--- config.mk ---
export PLATFORM = asap7
export DESIGN_NAME = adc_current_reader_flat
export DESIGN_NICKNAME = d
export VERILOG_FILES = /design/src/rtl/adc_current_reader_if.sv /design/src/rtl/adc_current_reader.sv /design/src/flat_wrapper.sv
export SDC_FILE = /design/constraint.sdc
export NUM_CORES = 1
export LEC_CHECK = 0
export BUFFER_PORTS_ARGS = -buffer_cell BUFx2_ASAP7_75t_R
export CAP_MARGIN = 20
export CORE_MARGIN = 1
export CORE_UTILIZATION = 60
export CORNER = WC
export DETAILED_ROUTE_END_ITERATION = 16
export GPL_TIMING_DRIVEN = 0
export PLACE_DENSITY = 0.84
export SLEW_MARGIN = 20
export SYNTH_ARGS = -nofsm -noshare
export SYNTH_HDL_FRONTEND = slang
export SYNTH_SLANG_ARGS = --single-unit
--- constraint.sdc ---
# times in ps, capacitances in fF
create_clock -name clk -period 507 [get_ports clk]
set_input_delay 101.4 -clock clk [delete_from_list [all_inputs] [get_ports clk]]
set_output_delay 101.4 -clock clk [all_outputs]
set_load 0.5 [all_outputs]
--- src/rtl/adc_current_reader_if.sv ---
// Signal bundle between the serial-ADC front end and its surroundings: ADC pins,
// run enable, and the published current sample with its strobes.
interface adc_current_reader_if;
    logic        enable;
    logic        adc_sdata;
    logic        adc_cs_n;
    logic        adc_sclk;
    logic [11:0] current_b_out;
    logic        sample_valid;
    logic        frame_error;

    modport master (
        input  enable,
        input  adc_sdata,
        output adc_cs_n,
        output adc_sclk,
        output current_b_out,
        output sample_valid,
        output frame_error
    );

    modport slave (
        output enable,
        output adc_sdata,
        input  adc_cs_n,
        input  adc_sclk,
        input  current_b_out,
        input  sample_valid,
        input  frame_error
    );
endinterface

--- src/rtl/adc_current_reader.sv ---
// Periodic 16-bit SPI frame reader for a 12-bit ADC; publishes code or flags bad leading bits.
// Latency: sample_valid/frame_error one cycle after the 16th SCLK rise (t = 32*CLK_DIV+1).
// Backpressure: none; the sample stream is free-running and a consumer must take each strobe.
module adc_current_reader #(
    parameter int CLK_DIV       = 4,
    parameter int SAMPLE_PERIOD = 1000
) (
    input  logic                 clk,
    input  logic                 rst_n,
    adc_current_reader_if.master bus
);

    generate
        if (CLK_DIV < 2 || CLK_DIV > 255) begin : g_bad_clk_div
            $error("adc_current_reader: CLK_DIV must be within 2..255");
        end
        if (SAMPLE_PERIOD < 32 * CLK_DIV + 4) begin : g_bad_period
            $error("adc_current_reader: SAMPLE_PERIOD must be >= 32*CLK_DIV+4");
        end
    endgenerate

    localparam int CW = $clog2(SAMPLE_PERIOD);
    localparam int DW = $clog2(CLK_DIV);
    localparam logic [CW-1:0] CNT_LAST = CW'(SAMPLE_PERIOD - 1);
    localparam logic [DW-1:0] DIV_LAST = DW'(CLK_DIV - 1);
    localparam logic [5:0]    EDGES    = 6'd32;

    typedef enum logic [1:0] {
        IDLE,
        SHIFT,
        DONE,
        WAIT
    } state_t;

    state_t        state, state_nxt;
    logic          enable_q;
    logic [CW-1:0] per_cnt, per_cnt_nxt;
    logic [DW-1:0] div_cnt, div_cnt_nxt;
    logic [5:0]    edge_cnt, edge_cnt_nxt;
    logic [15:0]   shreg, shreg_nxt;
    logic          cs_n, cs_n_nxt;
    logic          sclk, sclk_nxt;
    logic [11:0]   cur, cur_nxt;
    logic          sv, sv_nxt;
    logic          fe, fe_nxt;
    logic          frame_ok;
    logic          start;

    always_ff @(posedge clk or negedge rst_n) begin
        if (!rst_n) begin
            state    <= IDLE;
            enable_q <= 1'b0;
            per_cnt  <= '0;
            div_cnt  <= '0;
            edge_cnt <= '0;
            shreg    <= '0;
            cs_n     <= 1'b1;
            sclk     <= 1'b1;
            cur      <= '0;
            sv       <= 1'b0;
            fe       <= 1'b0;
        end else begin
            state    <= state_nxt;
            enable_q <= bus.enable;
            per_cnt  <= per_cnt_nxt;
            div_cnt  <= div_cnt_nxt;
            edge_cnt <= edge_cnt_nxt;
            shreg    <= shreg_nxt;
            cs_n     <= cs_n_nxt;
            sclk     <= sclk_nxt;
            cur      <= cur_nxt;
            sv       <= sv_nxt;
            fe       <= fe_nxt;
        end
    end

    always_comb begin
        state_nxt    = state;
        per_cnt_nxt  = (state == IDLE) ? per_cnt : per_cnt + CW'(1);
        div_cnt_nxt  = div_cnt;
        edge_cnt_nxt = edge_cnt;
        shreg_nxt    = shreg;
        cs_n_nxt     = 1'b1;
        sclk_nxt     = sclk;
        cur_nxt      = cur;
        sv_nxt       = 1'b0;
        fe_nxt       = 1'b0;
        frame_ok     = (shreg[15:12] == 4'd0);
        start        = 1'b0;

        case (state)
            IDLE: begin
                if (enable_q) begin
                    start = 1'b1;
                end
            end
            SHIFT: begin
                cs_n_nxt = 1'b0;
                if (edge_cnt == EDGES) begin
                    // All 16 bits are in; the outputs change together with the DONE state.
                    state_nxt = DONE;
                    cs_n_nxt  = 1'b1;
                    if (frame_ok) begin
                        cur_nxt = shreg[11:0];
                        sv_nxt  = 1'b1;
                    end else begin
                        fe_nxt = 1'b1;
                    end
                end else if (div_cnt == DIV_LAST) begin
                    div_cnt_nxt  = '0;
                    edge_cnt_nxt = edge_cnt + 6'd1;
                    sclk_nxt     = ~sclk;
                    if (!sclk) begin
                        shreg_nxt = {shreg[14:0], bus.adc_sdata};
                    end
                end else begin
                    div_cnt_nxt = div_cnt + DW'(1);
                end
            end
            DONE: begin
                state_nxt = WAIT;
            end
            WAIT: begin
                if (per_cnt == CNT_LAST) begin
                    if (enable_q) begin
                        start = 1'b1;
                    end else begin
                        state_nxt   = IDLE;
                        per_cnt_nxt = '0;
                    end
                end
            end
            default: begin
                state_nxt = IDLE;
            end
        endcase

        if (start) begin
            state_nxt    = SHIFT;
            cs_n_nxt     = 1'b0;
            sclk_nxt     = 1'b1;
            per_cnt_nxt  = '0;
            div_cnt_nxt  = '0;
            edge_cnt_nxt = '0;
            shreg_nxt    = '0;
        end
    end

    assign bus.adc_cs_n      = cs_n;
    assign bus.adc_sclk      = sclk;
    assign bus.current_b_out = cur;
    assign bus.sample_valid  = sv;
    assign bus.frame_error   = fe;

endmodule

--- src/flat_wrapper.sv ---
// flat-port wrapper written by rule: the top's interface ports become plain ports
module adc_current_reader_flat 
#(
    parameter int CLK_DIV       = 4,
    parameter int SAMPLE_PERIOD = 1000
)
  (clk, rst_n, bus_enable, bus_adc_sdata, bus_adc_cs_n, bus_adc_sclk, bus_current_b_out, bus_sample_valid, bus_frame_error);
  adc_current_reader_if bus_i ();
  input  logic clk;
  input  logic rst_n;
  input wire logic [$bits(bus_i.enable)-1:0] bus_enable;
  input wire logic [$bits(bus_i.adc_sdata)-1:0] bus_adc_sdata;
  output wire logic [$bits(bus_i.adc_cs_n)-1:0] bus_adc_cs_n;
  output wire logic [$bits(bus_i.adc_sclk)-1:0] bus_adc_sclk;
  output wire logic [$bits(bus_i.current_b_out)-1:0] bus_current_b_out;
  output wire logic [$bits(bus_i.sample_valid)-1:0] bus_sample_valid;
  output wire logic [$bits(bus_i.frame_error)-1:0] bus_frame_error;
  assign bus_i.enable = bus_enable;
  assign bus_i.adc_sdata = bus_adc_sdata;
  assign bus_adc_cs_n = bus_i.adc_cs_n;
  assign bus_adc_sclk = bus_i.adc_sclk;
  assign bus_current_b_out = bus_i.current_b_out;
  assign bus_sample_valid = bus_i.sample_valid;
  assign bus_frame_error = bus_i.frame_error;
  adc_current_reader #(.CLK_DIV(CLK_DIV), .SAMPLE_PERIOD(SAMPLE_PERIOD)) u_core (.clk(clk), .rst_n(rst_n), .bus(bus_i));
endmodule
Yosys cells after proc, flatten, opt, wreduce, memory -nomap -nowiden
Index checks and enable logic that the tools add are counted.
{"block": "classes", "add_sub_neg": 3, "eq_ne": 11, "muxes": 39, "bitwise_logic": 1, "reduce_logical": 10}
{"op": "$mux W16", "n": 5}
{"op": "$mux W10", "n": 5}
{"op": "$mux W6", "n": 4}
{"op": "$mux W2", "n": 8}
{"op": "$mux W1", "n": 15}
{"op": "$add A10 B1 Y10 const B", "n": 1}
{"op": "$eq A10 B10 Y1 const B", "n": 1}
{"op": "$reduce_and A4 Y1", "n": 2}
{"op": "$add A6 B1 Y6 const B", "n": 1}
{"op": "$eq A2 B2 Y1 const B", "n": 3}
{"op": "$eq A6 B6 Y1 const B", "n": 1}
{"op": "$ne A3 B1 Y1 const B", "n": 2}
{"op": "$pmux W2 S3", "n": 1}
{"op": "$reduce_and A3 Y1", "n": 2}
{"op": "$logic_not A4 Y1", "n": 1}
{"op": "$reduce_bool A2 Y1", "n": 2}
{"op": "$reduce_bool A4 Y1", "n": 1}
{"op": "$ne A3 B3 Y1 const B", "n": 1}
{"op": "$add A2 B1 Y2 const B", "n": 1}
{"op": "$eq A2 B1 Y1 const B", "n": 1}
{"op": "$logic_not A2 Y1", "n": 1}
{"op": "$ne A2 B1 Y1 const B", "n": 1}
{"op": "$ne A2 B2 Y1 const B", "n": 1}
{"op": "$pmux W1 S2", "n": 1}
{"op": "other kinds (2)", "n": 2}
{"block": "word_totals", "register_bits": 53, "output_inout_bits": 16, "wordCells": 75}

Logic depth before layout (Yosys ltp)
Gate-level depths: netlist of the first run.
{"block": "logic_depth", "ltp_word": 6, "ltp_mapped": 7, "ltp_nobuf": 4}

Worst setup path after synthesis of the first run
OpenSTA, ideal clock, no wires.
{"block": "synth_timing", "path_type": "reg2reg", "startpoint": "register u_core.state[1]", "endpoint": "register u_core.per_cnt[8]", "setup_ps": 32.4, "arrival_time_ps": 368.9, "slack_ps": 105.6, "stages_incl_launch_ff": 8, "n_path_buf": 3, "period_less_slack_ps": 401.4, "path_cell_list": "DFFASRHQNx1 BUFx3 AO211x2 OR5x1 BUFx2 OAI21x1 OA211x2 BUFx6f"}
{"block": "synth_via", "elab_chain_len": 6}
{"item": "start, declared", "line_no": "adc_current_reader.sv:35", "rtl": "state_t state, state_nxt;"}
{"item": "start signal, assigned", "line_no": "adc_current_reader.sv:63", "rtl": "state <= state_nxt;"}
{"item": "$logic_not A2 Y1", "line_no": "adc_current_reader.sv:79, adc_current_reader.sv:91"}
{"item": "$mux W10", "line_no": "adc_current_reader.sv:79", "rtl": "per_cnt_nxt = (state == IDLE) ? per_cnt : per_cnt + CW'(1);"}
{"item": "$mux W10", "line_no": "adc_current_reader.sv:125", "rtl": "if (enable_q) begin"}
{"item": "$mux W10", "line_no": "adc_current_reader.sv:124", "rtl": "if (per_cnt == CNT_LAST) begin"}
{"item": "$mux W10", "line_no": "adc_current_reader.sv:91", "rtl": "case (state)"}
{"item": "$mux W10 *", "line_no": "adc_current_reader.sv:138", "rtl": "if (start) begin"}
{"item": "named net u_core.per_cnt_nxt[8]", "line_no": "adc_current_reader.sv:37", "rtl": "logic [CW-1:0] per_cnt, per_cnt_nxt;"}
{"item": "end signal, assigned", "line_no": "adc_current_reader.sv:65", "rtl": "per_cnt <= per_cnt_nxt;"}
{"item": "end, declared", "line_no": "adc_current_reader.sv:37"}
Mark *: on every way through the listed nets, which the timed path passes. The rest lies on a longest branch.
A chain may end at the register's enable or synchronous reset.

Worst setup path after layout of the first run
{"block": "layout_timing", "startpoint": "register u_core.state[0]", "endpoint": "register u_core.shreg[14]"}
{"block": "layout_via", "elab_chain_len": 4}
{"item": "$eq A2 B2 Y1 or $logic_not A2 Y1 (tied branches)", "line_no": "adc_current_reader.sv:91"}
{"item": "$pmux W1 S2", "line_no": "adc_current_reader.sv:91"}
{"item": "$ne A2 B2 Y1 (no source line) (tied with other cells)"}
{"item": "$reduce_and A4 Y1 (no source line)"}
{"item": "end signal, assigned", "line_no": "adc_current_reader.sv:68", "rtl": "shreg <= shreg_nxt;"}
{"item": "end, declared", "line_no": "adc_current_reader.sv:40", "rtl": "logic [15:0] shreg, shreg_nxt;"}
Several ways; a longest one is shown, not always the timed one.

==> results_dict.tcl, run 1 <==
set metrics [dict create \
    critPathArrivalTime_ps 489 \
    max_freq_mhz 2306 \
    crit_chain "BUFx6f, INVx1, AND4x1, BUFx3, NAND2x2, BUFx6f, OAI22x1" \
    timing.final.ws_setup_ps 73.38 \
    peakVddDrop_uv 1841 \
    m3WireLength_um 312 \
    grt_max_degree 26 \
    worst_path_max_delay_cell "DFFASRHQNx1" \
    via_count 2465 \
    power_w 0.0002388 \
    via_per_inst 6.370 \
    gr-usage-all-layers_pct 7.244 \
    die-area_um2 101.6 \
    num-nets-final 332 \
    syn-cell-area_um2 39.18 \
    n_antenna_cell 0 \
    dp_hpwl_um 432.5 \
    grt_pass1_wl_um 972 \
    drive_gt1_share_pct 25.23 \
    power_switching_w 0.00009076 \
    power_density_nw_per_um2 5218 \
    synthSimpleGateAreaFrac_pct 18.01 \
    grt_pass1_vias 2286 \
    worstSetupEndpointType "flop" \
    die_height_um 10.08 \
    htree_levels 2 \
    p_leak_nw 490.3 \
    synth_xor_area_share_pct 2.047 \
    synth_compound_area_share_pct 20.62 \
    cts-root-buf "BUFx2" \
    drt-pass1-iter-count 3 \
    worstMarginPinSlew_ps 82.69 \
    synth_fa_ha_area_share_pct 0 \
    wl_per_cell_um 1.473 \
    final_antenna_net_count 0 \
    critPathLaunch "u_core.state[0]" \
    layout_min_cycle_time_ps 433.6 \
    cpMostUsedCell "BUFx6f" \
    clk_pin_slew_ps 74 \
    drt-m2-wl_um 199 \
    setup_viol 0 \
    fp-row-count 29 \
    startpoint_type "flop" \
    core-area_um2 63.00 \
    synth_comb_area_leader "compound AO/OA/AOI/OAI gates" \
    io_buffers 19 \
    insertion_delay_ps 88 \
    start_util_pct 62.18 \
    path_max_fanout 10 \
    switching_share_pct 38.01 \
    io_pins 20 \
    seq_area_frac_synth_pct 51.28 \
    area_growth_syn_to_layout_pct 16.82 \
    cts_inserted_buffers 5 \
    drt-total-wl_um 570 \
    grt_remaining_overflow 0 \
    avgSynthCellArea_um2 0.1593 \
    synth_cells 246 \
    pwr-share-clk_pct 17.5 \
    skew_ps 9.884 \
    cap_violations 0 \
    cts_buffer_depth 2 \
    drt_iter0_drc 75 \
    critPathRequiredTime_ps 562 \
    die_x_um 10.08 \
    async_flop_share_pct 100.0 \
    yosysUniqueCellTypes 35 \
    hp-class "input pin to async pin" \
    drv_slew 0 \
    outcome "completed" \
    seqPwrFrac_pct 45.7 \
    fin_tns_setup_ps 0 \
    combPwrFrac_pct 36.8 \
    synth_flop_cell "DFFASRHQNx1" \
    cts.sinks 53 \
    cp_slowest_stage_delay_ps 108 \
    fin_crit_sh_pct 85.53 \
    yosys_warnings 1 \
    r2r_start "u_core.state[0]" \
    tritoncts "built" \
    cts_post_setup_buffers_inserted 0 \
    drc 0 \
    worst-setup-path-type "flop to flop" \
    slew-limit-headroom_pct 74.16 \
    rsz0062_at_grt "false" \
    hold_viol 0 \
    internal_power_w 0.0001476 \
    ys_ff_latch 53 \
    gp_congestion 0.5312 \
    pre_cts_ws_ps 91.88 \
    wl_m4_um 44 \
]
-- power groups by stage --
stage | combinational [W] | sequential [W] | clock (W)
2_1_floorplan | 0.0000776 | 0.000109 | 0
3_3_place_gp | 0.0000853 | 0.000111 | 0
3_5_place_dp | 0.0000872 | 0.000111 | 0
4_1_cts | 0.0000876 | 0.000109 | 0.0000425
5_1_grt | 0.0000917 | 0.000111 | 0.0000450
6_report | 0.0000879 | 0.000109 | 0.0000418
-- final timing paths --
| check | cells after the start | endpoint | slack, ps |
|---|---|---|---|
| max in group asynchronous | 3 | u_core.per_cnt[7] | 391 |
| worst min-delay path | 2 | u_core.edge_cnt[1] | 20 |
| worst max register to register | 7 | u_core.shreg[14] | 73 |
| min in group clk | 3 | u_core.shreg[0] | 22 |
| worst max-delay path | 7 | u_core.shreg[14] | 73 |
| worst min register to register | 1 | u_core.shreg[15] | 77 |
-- cell type report --
cell class	count	area, µm²
fill	332	17.23
clock buffer	6	0.4374
buffer	18	1.779
inverter	30	1.327
multi-input combinational	144	15.94
sequential	53	20.09
tie	53	2.318
timing repair buffer	23	2.012
clock inverter	2	0.1750
tap	58	1.691
-- metrics by stage --
step | hold WS [ps] | instances | instance area (µm²) | utilization [%]
after floorplan | 58.56 | 298 | 41.45 | -
after global placement | 83.97 | 375 | 44.53 | 70.68
after detailed placement | 84.81 | 377 | 45.01 | 71.44
after CTS | 0.6531 | 386 | 45.69 | 72.53
after global routing | 15.74 | 387 | 45.77 | 72.65
final | 20.29 | 387 | 45.77 | 72.65
-- state kept, by name, indices dropped and copies added, names as in the netlist --
register,count
u_core.state,2
u_core.div_cnt,2
u_core.bus.adc_sclk,1
u_core.bus.sample_valid,1
u_core.shreg,16
u_core.bus.adc_cs_n,1
u_core.bus.frame_error,1
u_core.bus.current_b_out,12
u_core.per_cnt,10
u_core.edge_cnt,6
u_core.enable_q,1
-- worst max-delay path: cells and delay by family (launching register included) --
kind	cells	cell delay [ps]
and+or+nand+nor	2	94
buffers and inverters	4	173
DFF	1	108
AOI/OAI and AO/OA	1	24
-- logic make-up after synthesis --
family,count (synthesis)
AOI/OAI and AO/OA,68
xor gates and xnor gates,5
buffers and inverters,48
DFF,53
and+or+nand+nor,71
other,1
-- placed cells by master, fill, tap and decap left out, types with 2 or more instances in the layout --
cell type / count
AO21x1: 23
NOR2x1: 4
OR4x1: 5
BUFx3: 8
AOI21x1: 13
DFFASRHQNx1: 53
NAND2x1: 5
INVx1: 29
AND2x2: 7
OR2x2: 4
XNOR2x2: 3
TIEHIx1: 53
OR4x2: 2
OAI22x1: 16
OAI21x1: 6
AND4x1: 5
OA211x2: 2
OR3x1: 6
OR5x2: 2
BUFx6f: 5
BUFx2: 32
AO211x2: 2
OA21x2: 4
AND3x1: 24
XOR2x2: 2
-- cell usage after synthesis, types with 5 or more instances --
cell	count	area share, %
AOI21x1	13	3.9
BUFx2	6	1.1
OR3x1	6	1.3
OAI21x1	6	1.8
NAND2x1	5	1.1
BUFx6f	5	1.9
AND3x1	24	5.4
AND4x1	5	1.3
OR4x1	5	1.3
DFFASRHQNx1	53	51
INVx1	29	3.2
AND2x2	7	1.6
BUFx3	7	1.6
OAI22x1	16	6.0
AO21x1	23	5.1
-- metal layers --
layer | share of wire (%) | GRT usage (%)
M6 | 0 | 0
M5 | 2.3 | 1.902
M2 | 35 | 15.18
M4 | 7.7 | 2.190
M7 | 0 | 0
M3 | 55 | 15.98
-- what timing repair did --
action                    4_1_cts  5_1_grt
resized for setup               0        0
hold endpoints to repair        7        1
hold buffers                    1        1
Note: power is estimated with default switching activity, not from simulation.
==> inputs of run 2 (changes only) <==
--- a/config.mk
+++ b/config.mk
@@ -5,11 +5,13 @@
 export SDC_FILE = /design/constraint.sdc
 export NUM_CORES = 1
 export LEC_CHECK = 0
-export BUFFER_PORTS_ARGS = -buffer_cell BUFx2_ASAP7_75t_R
+export BUFFER_PORTS_ARGS = -buffer_cell BUFx3_ASAP7_75t_R
 export CAP_MARGIN = 20
 export CORE_MARGIN = 1
 export CORE_UTILIZATION = 60
 export CORNER = WC
+export CTS_CLUSTER_DIAMETER = 40
+export CTS_CLUSTER_SIZE = 12
 export DETAILED_ROUTE_END_ITERATION = 16
 export GPL_TIMING_DRIVEN = 0
 export PLACE_DENSITY = 0.84
==> run 2 against run 1 <==
Effect of this change:
- sequential power hardly changed
- setup slack better by 1.2 ps
- critical path depth stayed put
- sequential share of layout area fell by 0.36 points
- hold slack better by 0.10 ps
- first-iteration DRC count down 55%
- largest cell class unchanged
- largest power group unchanged
==> results_dict.tcl, run 2 (same netlist as run 1, synthesis figures left out) <==
set metrics [dict create \
    cts_inserted_buffers 5 \
    path_max_fanout 10 \
    drive_gt1_share_pct 25.23 \
    rsz0062_at_grt "false" \
    num-nets-final 332 \
    final_cell_mix "53 x DFFASRHQNx1, 53 x TIEHIx1, 29 x INVx1, 26 x BUFx3, 24 x AND3x1" \
    drt_iter0_drc 34 \
    via_per_inst 6.264 \
    hp-class "input pin to async pin" \
    cts_buffer_depth 2 \
    largest_reg_flops 16 \
    worst-setup-path-type "flop to flop" \
    cts_resized 0 \
    startpoint_type "flop" \
    r2r-end "u_core.shreg[14]" \
    regMostFlops "u_core.shreg" \
    dp_hpwl_um 414.6 \
    core-area_um2 63.00 \
    cts.sinks 53 \
    drt-pass1-iter-count 3 \
    gp_congestion 0.5320 \
    start_util_pct 62.18 \
    placed_area_um2 44.80 \
    die-area_um2 101.6 \
    hold_viol 0 \
    via_count 2424 \
    grt_remaining_overflow 0 \
    skew_ps 10.40 \
    cts-root-buf "BUFx2" \
    critPathRequiredTime_ps 562 \
    io_buffers 19 \
    worstMarginPinSlew_ps 82.29 \
    critPathLaunch "u_core.state[0]" \
    r2r_start "u_core.state[0]" \
    slew-limit-headroom_pct 74.28 \
    max_freq_mhz 2312 \
    p_leak_nw 510.9 \
    fin_area_um2 46.15 \
    fin_tns_setup_ps 0 \
    wl_per_cell_um 1.455 \
    layout_min_cycle_time_ps 432.4 \
    fin_crit_sh_pct 85.29 \
    cap_violations 0 \
    gr-usage-all-layers_pct 7.374 \
    drc 0 \
    grt_pass1_wl_um 967 \
    peakVddDrop_uv 1431 \
    grt_max_degree 54 \
    die_height_um 10.08 \
    drv_slew 0 \
    outcome "completed" \
    final_antenna_net_count 0 \
    final_cell_count_no_fill 387 \
    tritoncts "built" \
    critPathArrivalTime_ps 487 \
    n_antenna_cell 0 \
    placed_cells 375 \
    die_x_um 10.08 \
    power_density_nw_per_um2 5257 \
    fp-row-count 29 \
    drt-total-wl_um 563 \
    area_growth_syn_to_layout_pct 17.79 \
    rrSetupSlack_ps 75 \
    grt_pass1_vias 2273 \
    r2r_cells 7 \
    insertion_delay_ps 88 \
    setup_viol 0 \
    io_pins 20 \
    worstSetupEndpointType "flop" \
    htree_levels 2 \
    clk_pin_slew_ps 72 \
    power_w 0.0002426 \
]
run 2: cell type report:
type | instances | area (µm²)
Sequential cell | 53 | 20.09
Fill cell | 310 | 16.85
Multi-Input combinational cell | 144 | 15.94
Tie cell | 53 | 2.318
Timing Repair Buffer | 23 | 2.304
Buffer | 18 | 1.779
Tap cell | 58 | 1.691
Inverter | 30 | 1.327
Clock buffer | 6 | 0.5395
Clock inverter | 2 | 0.1604
run 2: how the worst max path moves through the flow:
| stage | end | slack [ps] | depth (start not counted) |
|---|---|---|---|
| floorplan | u_core.per_cnt[8] | 106 | 7 |
| global placement | u_core.shreg[14] | 93 | 7 |
| detailed placement | u_core.shreg[11] | 93 | 7 |
| CTS | u_core.shreg[14] | 81 | 7 |
| global route | u_core.shreg[14] | 67 | 7 |
| finish | u_core.shreg[14] | 75 | 7 |
run 2: critical path: stages (launching register included):
cell and delay, ps:
DFFASRHQNx1 108, BUFx6f 39, INVx1 44, AND4x1 56, BUFx3 40, NAND2x2 36
BUFx6f 49, OAI22x1 23
run 2: metal layers:
layer	global-route usage (%)	up-vias	wire, µm
M7	0	-	0
M6	0	0	0
M5	1.860	0	11
M4	2.514	16	49
M3	16.17	97	301
M2	15.37	1354	201
M1	-	957	-
run 2: power by group:
part | switching (W) | total (W) | internal [W] | leakage, nW
Sequential | 0.0000175 | 0.000109 | 0.0000911 | 104
Clock | 0.0000300 | 0.0000449 | 0.0000148 | 10.5
Combinational | 0.0000431 | 0.0000890 | 0.0000455 | 396
Total | 0.0000906 | 0.000243 | 0.000151 | 511
run 2: what timing repair did:
item,CTS,global route
hold buffers,1,1
setup buffers,0,0
endpoints found under the hold margin,1,12
endpoints found under the setup margin,0,0
run 2: per-stage QoR:
| stage | utilization (%) | hold slack [ps] | setup WS [ps] |
|---|---|---|---|
| floorplan | - | 58.56 | 105.6 |
| global placement | 71.12 | 83.95 | 93.40 |
| detailed placement | 71.12 | 84.68 | 92.96 |
| CTS | 72.34 | 21.39 | 80.71 |
| global route | 73.25 | 15.42 | 66.66 |
| finish | 73.25 | 20.39 | 74.57 |
==> inputs of run 3 (changes only) <==
--- a/config.mk
+++ b/config.mk
@@ -10,6 +10,7 @@
 export CORE_MARGIN = 1
 export CORE_UTILIZATION = 60
 export CORNER = WC
+export CTS_BUF_LIST = BUFx16f_ASAP7_75t_R
 export CTS_CLUSTER_DIAMETER = 40
 export CTS_CLUSTER_SIZE = 12
 export DETAILED_ROUTE_END_ITERATION = 16
==> run 3 against run 2 <==
Effect of this change:
- sequential power about the same
- via count is 1.4% lower
- clock power rose by 100%
- clock skew fell by 6.4 ps
- largest power group unchanged
==> results_dict.tcl, run 3 (same netlist as run 1, synthesis figures left out) <==
set metrics [dict create \
    outcome "completed" \
    cts-root-buf "BUFx16f" \
    slew-limit-headroom_pct 74.41 \
    wl_per_cell_um 1.452 \
    grt_remaining_overflow 0 \
    drt-m2-wl_um 204 \
    critPathLaunch "u_core.state[0]" \
    via_count 2390 \
    pre_cts_ws_ps 92.96 \
    power_switching_w 0.00009575 \
    die_height_um 10.08 \
    final_cell_mix "53 x DFFASRHQNx1, 53 x TIEHIx1, 29 x INVx1, 26 x BUFx3, 24 x AND3x1" \
    drt_iter0_drc 32 \
    max_freq_mhz 2385 \
    power_w 0.0002889 \
    drt-total-wl_um 559 \
    io_pins 20 \
    drc 0 \
    insertion_delay_ps 57 \
    rsz0062_at_grt "false" \
    num-nets-final 330 \
    path_max_fanout 10 \
    combPwrFrac_pct 30.7 \
    switching_share_pct 33.14 \
    grt_pass1_vias 2280 \
    worstMarginPinSlew_ps 81.88 \
    startpoint_type "flop" \
    worstSetupEndpointType "flop" \
    drt-pass1-iter-count 4 \
    timing.final.ws_setup_ps 87.73 \
    fp-row-count 29 \
    r2r_start "u_core.state[0]" \
    cts_inserted_buffers 5 \
    m3WireLength_um 299 \
    grt_pass1_wl_um 973 \
    final_cell_count_no_fill 385 \
    core-area_um2 63.00 \
    via_per_inst 6.208 \
    layout_min_cycle_time_ps 419.3 \
    final_antenna_net_count 0 \
    grt_max_degree 54 \
    internal_power_w 0.0001927 \
    start_util_pct 62.18 \
    area_growth_syn_to_layout_pct 20.28 \
    n_fill_cell 302 \
    die-area_um2 101.6 \
    cts_buffer_depth 2 \
    clk_pin_slew_ps 18 \
    dp_hpwl_um 414.6 \
    fin_tns_setup_ps 0 \
    cts_post_setup_buffers_inserted 0 \
    largest_reg_flops 16 \
    regMostFlops "u_core.shreg" \
    worst-setup-path-type "flop to flop" \
    finalCoreUtilization_pct 74.80 \
    cap_violations 0 \
    cts_resized 0 \
    io_buffers 19 \
    drv_slew 0 \
    min_from "bus_enable" \
    critPathRequiredTime_ps 527 \
    placed_cells 375 \
    cts.sinks 53 \
    peakVddDrop_uv 2534 \
    fin_crit_sh_pct 82.70 \
    r2r_cells 7 \
    holdPathStages 1 \
    skew_ps 4.006 \
    hp-class "input pin to flop" \
    n_antenna_cell 0 \
    gp_congestion 0.5320 \
    setup_viol 0 \
    htree_levels 2 \
    pwr-share-clk_pct 31.3 \
    critPathArrivalTime_ps 439 \
    wl_m4_um 44 \
    ctsHoldBuffers 0 \
    tritoncts "built" \
    p_leak_nw 537.1 \
    drive_gt1_share_pct 24.77 \
    die_x_um 10.08 \
    hold_viol 0 \
    power_density_nw_per_um2 6132 \
    gr-usage-all-layers_pct 7.345 \
    seqPwrFrac_pct 38.0 \
]
[run 3: cell types whose count changed in the layout (fill, tap and decap cells not counted), sizes merged]
cell,delta
BUF,-3
INV,+1
[run 3: path summary, 6_finish.rpt]
kind                                                to  slack (ps)
setup reg to reg                      u_core.shreg[14]          88
min in group asynchronous           u_core.edge_cnt[3]          46
setup / recovery                      u_core.shreg[14]          88
hold / removal                         u_core.enable_q          44
max in group asynchronous          u_core.bus.adc_cs_n         367
hold reg to reg            u_core.bus.current_b_out[6]          83
[run 3: stage by stage]
| stage | hold WS [ps] | cell area [µm²] |
|---|---|---|
| 6_report | 43.88 | 47.12 |
| 3_5_place_dp | 84.68 | 44.80 |
| 2_1_floorplan | 58.56 | 41.45 |
| 3_3_place_gp | 83.95 | 44.80 |
| 4_1_cts | 44.54 | 46.63 |
| 5_1_grt | 43.75 | 47.12 |
[run 3: power by group through the flow]
| stage | combinational, W | clock, W | sequential, W |
|---|---|---|---|
| CTS | 0.0000876 | 0.0000917 | 0.000110 |
| global route | 0.0000927 | 0.0000939 | 0.000111 |
| finish | 0.0000888 | 0.0000904 | 0.000110 |
| global placement | 0.0000858 | 0 | 0.000111 |
| detailed placement | 0.0000872 | 0 | 0.000111 |
| floorplan | 0.0000776 | 0 | 0.000109 |
[run 3: cell type report]
| cell class | instances | area, µm² | share of cell area, % |
|---|---|---|---|
| timing repair buffer | 21 | 2.158 | 4.579 |
| sequential | 53 | 20.09 | 42.64 |
| multi-input combinational | 144 | 15.94 | 33.82 |
| inverter | 30 | 1.327 | 2.816 |
| tap | 58 | 1.691 | 3.589 |
| tie | 53 | 2.318 | 4.920 |
| clock buffer | 5 | 1.604 | 3.403 |
| buffer | 18 | 1.779 | 3.775 |
| clock inverter | 3 | 0.2187 | 0.4641 |
[run 3: per-layer routing]
metal	track usage, %	up-vias	part of all wire (%)
M1	-	953	-
M5	1.606	0	1.8
M6	0	0	0
M7	0	-	0
M2	15.56	1341	36
M3	16.20	84	53
M4	2.352	12	7.9
[run 3: critical path: stages, from the launching register on]
cell and delay, ps:
DFFASRHQNx1 90, BUFx6f 39, INVx1 44, AND4x1 57, BUFx3 40, NAND2x2 36, BUFx6f 49, OAI22x1 24
